$ cat src/rtl/vga_timing.sv
// 640x480@60 VGA raster generator: pixel-rate enable, hc/vc counters and
// pixel-aligned registered RGB, syncs, active flag and frame-start pulse.
module vga_timing #(
    parameter int unsigned CLK_DIV  = 2,
    parameter int unsigned H_ACTIVE = 640,
    parameter int unsigned H_FP     = 16,
    parameter int unsigned H_SYNC   = 96,
    parameter int unsigned H_BP     = 48,
    parameter int unsigned V_ACTIVE = 480,
    parameter int unsigned V_FP     = 10,
    parameter int unsigned V_SYNC   = 2,
    parameter int unsigned V_BP     = 33
) (
    input  logic       clk,
    input  logic       rst_n,
    output logic [9:0] hc,
    output logic [9:0] vc,
    input  logic [2:0] red_in,
    input  logic [2:0] green_in,
    input  logic [1:0] blue_in,
    output logic       pix_en,
    output logic [2:0] vga_r,
    output logic [2:0] vga_g,
    output logic [1:0] vga_b,
    output logic       hsync,
    output logic       vsync,
    output logic       active,
    output logic       frame_start
);

    localparam int unsigned H_TOTAL  = H_ACTIVE + H_FP + H_SYNC + H_BP;
    localparam int unsigned V_TOTAL  = V_ACTIVE + V_FP + V_SYNC + V_BP;
    localparam int unsigned HS_START = H_ACTIVE + H_FP;
    localparam int unsigned HS_END   = HS_START + H_SYNC;
    localparam int unsigned VS_START = V_ACTIVE + V_FP;
    localparam int unsigned VS_END   = VS_START + V_SYNC;
    localparam int unsigned DIV_W    = (CLK_DIV > 1) ? $clog2(CLK_DIV) : 1;

    logic [DIV_W-1:0] div_q, div_d;
    logic [9:0]       hc_q, hc_d, vc_q, vc_d;
    logic [2:0]       r_q, r_d, g_q, g_d;
    logic [1:0]       b_q, b_d;
    logic             hs_q, hs_d, vs_q, vs_d;
    logic             act_q, act_d, fs_q, fs_d;
    logic             vis;

    // With CLK_DIV=1 the divider is pinned at 0, so pix_en stays high.
    assign pix_en = (div_q == DIV_W'(CLK_DIV - 1));
    assign vis    = (hc_q < 10'(H_ACTIVE)) && (vc_q < 10'(V_ACTIVE));

    // Next-state: divider, raster counters and pin registers.
    always_comb begin
        div_d = div_q;
        hc_d  = hc_q;
        vc_d  = vc_q;
        r_d   = r_q;
        g_d   = g_q;
        b_d   = b_q;
        hs_d  = hs_q;
        vs_d  = vs_q;
        act_d = act_q;
        fs_d  = 1'b0;

        div_d = pix_en ? '0 : div_q + DIV_W'(1);

        if (pix_en) begin
            if (hc_q == 10'(H_TOTAL - 1)) begin
                hc_d = '0;
                vc_d = (vc_q == 10'(V_TOTAL - 1)) ? '0 : vc_q + 10'd1;
            end else begin
                hc_d = hc_q + 10'd1;
            end

            // Pins sample the pre-edge position: one pixel of latency for all.
            r_d   = vis ? red_in   : 3'd0;
            g_d   = vis ? green_in : 3'd0;
            b_d   = vis ? blue_in  : 2'd0;
            act_d = vis;
            hs_d  = !((hc_q >= 10'(HS_START)) && (hc_q < 10'(HS_END)));
            vs_d  = !((vc_q >= 10'(VS_START)) && (vc_q < 10'(VS_END)));
            fs_d  = (hc_q == 10'd0) && (vc_q == 10'd0);
        end
    end

    always_ff @(posedge clk or negedge rst_n) begin
        if (!rst_n) begin
            div_q <= '0;
            hc_q  <= '0;
            vc_q  <= '0;
            r_q   <= '0;
            g_q   <= '0;
            b_q   <= '0;
            hs_q  <= 1'b1;
            vs_q  <= 1'b1;
            act_q <= 1'b0;
            fs_q  <= 1'b0;
        end else begin
            div_q <= div_d;
            hc_q  <= hc_d;
            vc_q  <= vc_d;
            r_q   <= r_d;
            g_q   <= g_d;
            b_q   <= b_d;
            hs_q  <= hs_d;
            vs_q  <= vs_d;
            act_q <= act_d;
            fs_q  <= fs_d;
        end
    end

    assign hc          = hc_q;
    assign vc          = vc_q;
    assign vga_r       = r_q;
    assign vga_g       = g_q;
    assign vga_b       = b_q;
    assign hsync       = hs_q;
    assign vsync       = vs_q;
    assign active      = act_q;
    assign frame_start = fs_q;

endmodule
$ cat config.mk
export PLATFORM = asap7
export DESIGN_NAME = vga_timing
export DESIGN_NICKNAME = d
export VERILOG_FILES = /design/src/rtl/vga_timing.sv
export SDC_FILE = /design/constraint.sdc
export NUM_CORES = 1
export LEC_CHECK = 0
export BUFFER_PORTS_ARGS = -buffer_cell BUFx4_ASAP7_75t_R
export CAP_MARGIN = 20
export CORE_AREA = 2.5 2.5 9.3 9.5
export CORNER = BC
export DETAILED_ROUTE_END_ITERATION = 10
export DIE_AREA = 0 0 11.8 12
export PLACE_DENSITY_LB_ADDON = 0.3
export SLEW_MARGIN = 5
export SYNTH_ARGS = -nofsm -noshare
export SYNTH_HDL_FRONTEND = slang
export SYNTH_SLANG_ARGS = --single-unit
$ cat constraint.sdc
# times in ps, capacitances in fF
create_clock -name clk -period 230 [get_ports clk]
set_clock_uncertainty 5 [all_clocks]
set_input_delay 69 -clock clk [delete_from_list [all_inputs] [get_ports clk]]
set_output_delay 69 -clock clk [all_outputs]
set_load 2 [all_outputs]
Word level (Yosys, flattened, before mapping). Index checks and enable logic that the tools add are counted.

Input bits: 10. Logic and storage cells: 37. Flip-flop bits (word level): 33.

Muxes and demuxes: 7. Reductions and logical operators: 9. Equality and inequality tests: 2. Order comparisons: 6. $add $sub $neg: 3.

Operators by type and width (count): 10-bit by 1-bit adder with 10-bit output, second input constant (2); 10-bit equality test, second input constant (2); 10-bit logical NOT (2); 10-bit < comparator, second input constant (2); 10-bit by 9-bit < comparator with 1-bit output, second input constant (2); 10-bit two-way mux (2); 10-bit greater-or-equal comparator, second input constant (1); 10-bit by 9-bit greater-or-equal comparator with 1-bit output, second input constant (1); 3-bit two-way mux (2); 1-bit logical AND (4); 1-bit logical NOT (2); 1-bit two-way mux (2); 2-bit two-way mux (1); 2-bit AND reduction (1); 1-bit adder, second input constant (1).

Longest topological paths before layout. Gate-level depths: netlist (run 1).

Depth after elaboration: 3. Depth in mapped cells: 6. Depth with buffers taken out: 4.

Worst setup path before layout (run 1). Ideal clock, no wire load.

Kind: register -> register. Start point: reg div_q (netlist: pix_en). End point: reg vc_q[7] (netlist: vc[7]). Period minus slack after synthesis: 214.4 ps. Setup slack: 15.6 ps. Data arrival time: 194.0 ps. Stages on the path, launching flop included: 7. Setup time: 15.3 ps. Path buffers: 2. Cell sequence: DFFASRHQNx1 > OR5x1 > BUFx3 > OR4x1 > BUFx6f > OR5x1 > XNOR2x1.

Longest elaborated chain between the ends: 1.

RTL lines: start: declaration (RTL line 39) `logic [DIV_W-1:0] div_q, div_d;`; start signal: assignment (RTL line 98) `div_q <= div_d;`; 2-bit AND reduction (no source line); end signal: assignment (RTL line 100) `vc_q <= vc_d;`; end: declaration (RTL line 40) `logic [9:0] hc_q, hc_d, vc_q, vc_d;`.

Every way passes these cells. A chain may end at the register's enable or synchronous reset.

Final worst setup path (run 1).
Start point: reg div_q (netlist: pix_en). End point: out pix_en.

RTL lines: end: declaration (RTL line 21) `output logic pix_en,`.

No word-level cell between the ends.

==> results.cfg, run 1 <==
[floorplan]
die_y_um = 12
rows = 25
die_x_um = 11.8
io_pins = 43
core_sq_um = 45.6
start_util = 0.522
die-area_sq_um = 142

[layout]
stdcell_area_sq_um = 31.4
stdcell_count = 284
nNetsFinal = 243
drive_gt1_frac = 0.333
syn_to_final_growth_pct = 32.0
diodes = 0
final_common_cell = BUFx4
fill_cells = 262
layout_common_cells = BUFx4 (42), INVx1 (34), DFFASRHQNx1 (33), TIEHIx1 (33), XNOR2x2 (9)

[pwr]
leakage_nw = 16.6
ir_worst_vdd_mv = 2.14
powerDensity_nw_per_um2 = 9530

[synth]
seq_area_frac_synth = 0.526
synthArstFlopShare = 1.00
synth_cells = 155
ys_warn_count = 1
synth.avg_cell_area_sq_um = 0.153
synth_top_cell_area_share = 0.526
synth_top_area_cell = DFFASRHQNx1
ys_seq_elements = 33
yosysUniqueCellTypes = 27
ys.flop_type = DFFASRHQNx1
synthTopCellsByArea = DFFASRHQNx1 (53%), INVx1 (6.4%), XNOR2x2 (6.1%), AO22x1 (4.4%), OR4x1 (3.4%)
synth_area_sq_um = 23.8

[critical_path]
cp_max_fo = 15
crit_arrival_ps = 143
reg2reg_depth = 4
critPathLaunchType = flop
worst-setup-path-type = flop to output pin
slowest_stage = DFFASRHQNx1
r2r_end = vc[5]$_DFFE_PN0P_
critPathBufInv = 3
slowest_delay_ps = 45
end_kind = output pin
critPathRequiredTime_ps = 156
rr_startpoint = hc[2]$_DFFE_PN0P_
cp_top_family = buffers and inverters
crit_chain = BUFx3 -> INVx2 -> BUFx4
rrSetupSlack_ps = 18

[clock_network]
cts.sinks = 33
cts_buffers = 5
ctsHoldBuffers = 0
root_buffer = BUFx2
insertion_delay_ps = 37
cts_buffer_depth = 2
clk_pin_slew_ps = 22
cts_max_level = 2
cts_tree = built

[routing]
firstDrtPassIters = 2
wl_m3_um = 223
wl_m4_um = 62
routed_wl_um = 491
drt-m2-wl_um = 185
highest_layer = M5
vias = 1626
ant_nets = 0
first_iter_violations = 47
wl_per_cell_um = 1.73
viasPerCell = 5.73
drc_errors = 0

[placed_design]
place.gp.congestion = 0.543
io_buffers = 42
dp_hpwl_um = 390
post_dp_cell_area_sq_um = 30.7
pre_cts_ws_ps = 23.7
post-place-cells = 276

[global_route]
grt_max_degree = 34
first_global_vias = 1535
globalRouteOverflowTotal = 0
grtUsageTotal = 0.0427
grt_pass1_wl_um = 774

[sta]
finalHoldViolCount = 0
worstMarginPinSlew_ps = 65.1
fin_ws_ps = 12.7
period_needed_ps = 217
report.final.slew_viol_count = 0
setup_tns_ps = 0
rsz0062_at_grt = no
setup_viol = 0
relSlewSlack = 0.797
fmax_ghz = 4.60
post-route-period-util = 0.945

[job]
cap_violations = 0

[min_path]
holdCritPathClass = input pin to async pin

[outcome]
status = finished clean
==> stage by stage <==
step / hold WS, ps / total power (W) / utilization
after floorplan: 33.2 / 0.000160 / -
after global placement: 34.4 / 0.000175 / 0.673
after detailed placement: 35.6 / 0.000175 / 0.673
after CTS: 34.9 / 0.000300 / 0.688
after global routing: 32.7 / 0.000308 / 0.689
final: 33.2 / 0.000299 / 0.689
==> area by class of cell <==
| type | instances | area (sq um) | area share |
|---|---|---|---|
| Sequential cell | 33 | 12.5 | 0.399 |
| Multi-Input combinational cell | 78 | 9.01 | 0.287 |
| Timing Repair Buffer | 47 | 4.72 | 0.151 |
| Inverter | 35 | 1.55 | 0.0493 |
| Tap cell | 50 | 1.46 | 0.0465 |
| Tie cell | 33 | 1.44 | 0.0460 |
| Clock buffer | 7 | 0.612 | 0.0195 |
| Clock inverter | 1 | 0.0729 | 0.00232 |
==> synthesized netlist by cell type, drive strengths merged, types with 2 or more instances <==
| library cell | instances |
|---|---|
| INV | 35 |
| DFFASRHQN | 33 |
| XNOR2 | 12 |
| AO22 | 8 |
| BUF | 8 |
| OR4 | 8 |
| OR3 | 7 |
| AND3 | 6 |
| OAI21 | 6 |
| OR2 | 5 |
| AND2 | 4 |
| AND5 | 4 |
| OR5 | 3 |
| AND4 | 2 |
| AO21 | 2 |
| NAND2 | 2 |
| NAND3 | 2 |
| OA211 | 2 |
==> layer usage <==
layer | GRT usage | vias to the layer above
M7 | 0 | -
M6 | 0 | 0
M5 | 0.0143 | 0
M4 | 0.0276 | 26
M3 | 0.0771 | 90
M2 | 0.0915 | 885
M1 | - | 625
==> registers in the layout (all words and copies together), names as in the netlist, 2 cells and up <==
| register | cells |
|---|---|
| vga_g | 3 |
| vga_r | 3 |
| hc | 10 |
| vc | 10 |
| vga_b | 2 |
==> cells by family after synthesis <==
| logic type | share of synthesized area |
|---|---|
| other cells | 0.00184 |
| xor+xnor | 0.0896 |
| compound gates | 0.100 |
| flops | 0.526 |
| buf+inv | 0.0926 |
| simple gates | 0.190 |
==> worst register-to-register path, delay by kind of cell, from the launching register on <==
kind | cells | stage delay [ps]
xor+xnor | 1 | 22
simple gates | 3 | 123
flops | 1 | 51
==> power by group <==
group	switching (W)	internal (W)	total, W	leakage (nW)
Combinational	0.0000143	0.0000108	0.0000251	12.5
Sequential	0.000000770	0.000144	0.000145	3.64
Clock	0.0000725	0.0000565	0.000129	0.462
==> worst max-delay path by stage <==
stage                        end               from  cells past startpoint
6_report                  pix_en   pix_en$_DFF_PN0_                      3
5_1_grt                   pix_en   pix_en$_DFF_PN0_                      3
4_1_cts                   pix_en   pix_en$_DFF_PN0_                      3
2_1_floorplan  vc[7]$_DFFE_PN0P_   pix_en$_DFF_PN0_                      6
3_5_place_dp   vc[5]$_DFFE_PN0P_  hc[2]$_DFFE_PN0P_                      4
3_3_place_gp   vc[7]$_DFFE_PN0P_  hc[2]$_DFFE_PN0P_                      4
==> repair_timing <==
action	4_1_cts	5_1_grt
setup buffers	0	0
gates resized for setup	0	1
endpoints found under the setup margin	0	1
Note: power is estimated with default switching activity, not from simulation.
==> run 2, diff against run 1 <==
- GPL_TIMING_DRIVEN: unset -> 0
==> run 2 against run 1 <==
Effect of this change: sequential share of layout area down 0.28 points; global-route usage barely moved; critical path depth is 3 higher; largest cell class unchanged; highest routed layer unchanged.
==> results.cfg, run 2 (synthesis gave the netlist of run 1 again) <==
[pwr]
seqPwrFrac = 0.485
powerDensity_nw_per_um2 = 9470
ir_worst_vdd_mv = 2.08
internal_power_w = 0.000211
pwr-share-comb = 0.083
p_clk_frac = 0.432
p_switching_w = 0.0000877
leakage_nw = 16.9
swShare = 0.293

[sta]
setup_viol = 0
report.final.slew_viol_count = 0
period_needed_ps = 225
post-route-period-util = 0.978
relSlewSlack = 0.790
setup_tns_ps = 0
timing.hold.ws_ps = 33.8
worstMarginPinSlew_ps = 67.3
finalHoldViolCount = 0
fmax_ghz = 4.44
rsz0062_at_grt = no
fin_ws_ps = 4.98

[floorplan]
die_y_um = 12
io_pins = 43
start_util = 0.522
die_x_um = 11.8
core_sq_um = 45.6
rows = 25
die-area_sq_um = 142

[job]
cap_violations = 0

[critical_path]
slowest_stage = DFFASRHQNx1
cp_max_fo = 10
end_kind = flop
crit_arrival_ps = 246
slowest_delay_ps = 58
crit_end = vc[5]$_DFFE_PN0P_
critPathLaunchType = flop
critPathRequiredTime_ps = 251
rr_startpoint = pix_en$_DFF_PN0_
rrSetupSlack_ps = 5
startpoint = pix_en$_DFF_PN0_
worst-setup-path-type = flop to flop
reg2reg_depth = 6
r2r_end = vc[5]$_DFFE_PN0P_
crit_chain = OR5x1 -> BUFx3 -> OR4x1 -> BUFx6f -> OR3x1 -> XNOR2x2

[min_path]
holdCritPathClass = input pin to async pin

[layout]
syn_to_final_growth_pct = 32.9
post-route-util = 0.693
layout_common_cells = BUFx4 (42), INVx1 (35), DFFASRHQNx1 (33), TIEHIx1 (33), BUFx2 (12)
nNetsFinal = 246
fill_cells = 265
final_common_cell = BUFx4
stdcell_area_sq_um = 31.6
diodes = 0
drive_gt1_frac = 0.338

[clock_network]
post-cts-setup-buffers = 0
cts_buffer_depth = 2
cts_buffers = 5
cts_tree = built
insertion_delay_ps = 38
cts_max_level = 2
cts.sinks = 33
clk_pin_slew_ps = 22
ctsHoldBuffers = 0
post_cts_resized = 0
root_buffer = BUFx2

[placed_design]
dp_hpwl_um = 380
pre_cts_ws_ps = 7.13
io_buffers = 42
post_dp_cell_area_sq_um = 30.9
place.gp.congestion = 0.550

[routing]
firstDrtPassIters = 3
ant_nets = 0
wl_m3_um = 221
vias = 1652
wl_per_cell_um = 1.67
first_iter_violations = 20
drc_errors = 0
wl_m4_um = 53
routed_wl_um = 478
drt-m2-wl_um = 178
viasPerCell = 5.76

[outcome]
status = finished clean

[global_route]
grt_pass1_wl_um = 779
grtUsageTotal = 0.0423
globalRouteOverflowTotal = 0
grt_max_degree = 34
first_global_vias = 1572
==> run 2: worst min path at each step <==
stage / from / slack, ps / cells after the start / endpoint
CTS: vsync$_DFFE_PN1P_ / 35 / 1 / vsync$_DFFE_PN1P_
global placement: vsync$_DFFE_PN1P_ / 35 / 1 / vsync$_DFFE_PN1P_
floorplan: vsync$_DFFE_PN1P_ / 33 / 1 / vsync$_DFFE_PN1P_
global route: rst_n / 32 / 1 / hc[7]$_DFFE_PN0P_
finish: rst_n / 34 / 1 / hc[7]$_DFFE_PN0P_
detailed placement: vsync$_DFFE_PN1P_ / 35 / 1 / vsync$_DFFE_PN1P_
==> run 2: per-layer routing <==
layer / up-vias / global-route usage / share of wire
M1: 631 / - / -
M2: 908 / 0.0887 / 0.37
M3: 88 / 0.0784 / 0.46
M4: 25 / 0.0248 / 0.11
M5: 0 / 0.0160 / 0.050
M6: 0 / 0 / 0
M7: - / 0 / 0
==> run 2: cell type report <==
cell class | instances | area, sq um | share of cell area
sequential | 33 | 12.5 | 0.396
timing repair buffer | 42 | 4.29 | 0.136
inverter | 35 | 1.53 | 0.0485
tie | 33 | 1.44 | 0.0457
tap | 50 | 1.46 | 0.0461
buffer | 8 | 0.671 | 0.0212
multi-input combinational | 78 | 9.01 | 0.285
clock buffer | 7 | 0.612 | 0.0194
clock inverter | 1 | 0.0729 | 0.00231
==> run 2: metrics by stage <==
step | power [W] | cells
floorplan | 0.000160 | 187
global placement | 0.000174 | 279
detailed placement | 0.000175 | 279
CTS | 0.000301 | 287
global route | 0.000308 | 287
finish | 0.000299 | 287
==> run 2: critical path, delay by kind of cell, from the launching register on <==
family,cells,cell delay (ps)
xor+xnor,1,21
buf+inv,2,36
flops,1,58
simple gates,3,90
==> run 2: power by group through the flow <==
stage               registers (W)  clock network [W]  logic [W]
floorplan                0.000149                  0  0.0000101
global placement         0.000150                  0  0.0000250
detailed placement       0.000150                  0  0.0000250
CTS                      0.000145           0.000131  0.0000251
global route             0.000145           0.000137  0.0000268
finish                   0.000145           0.000129  0.0000250
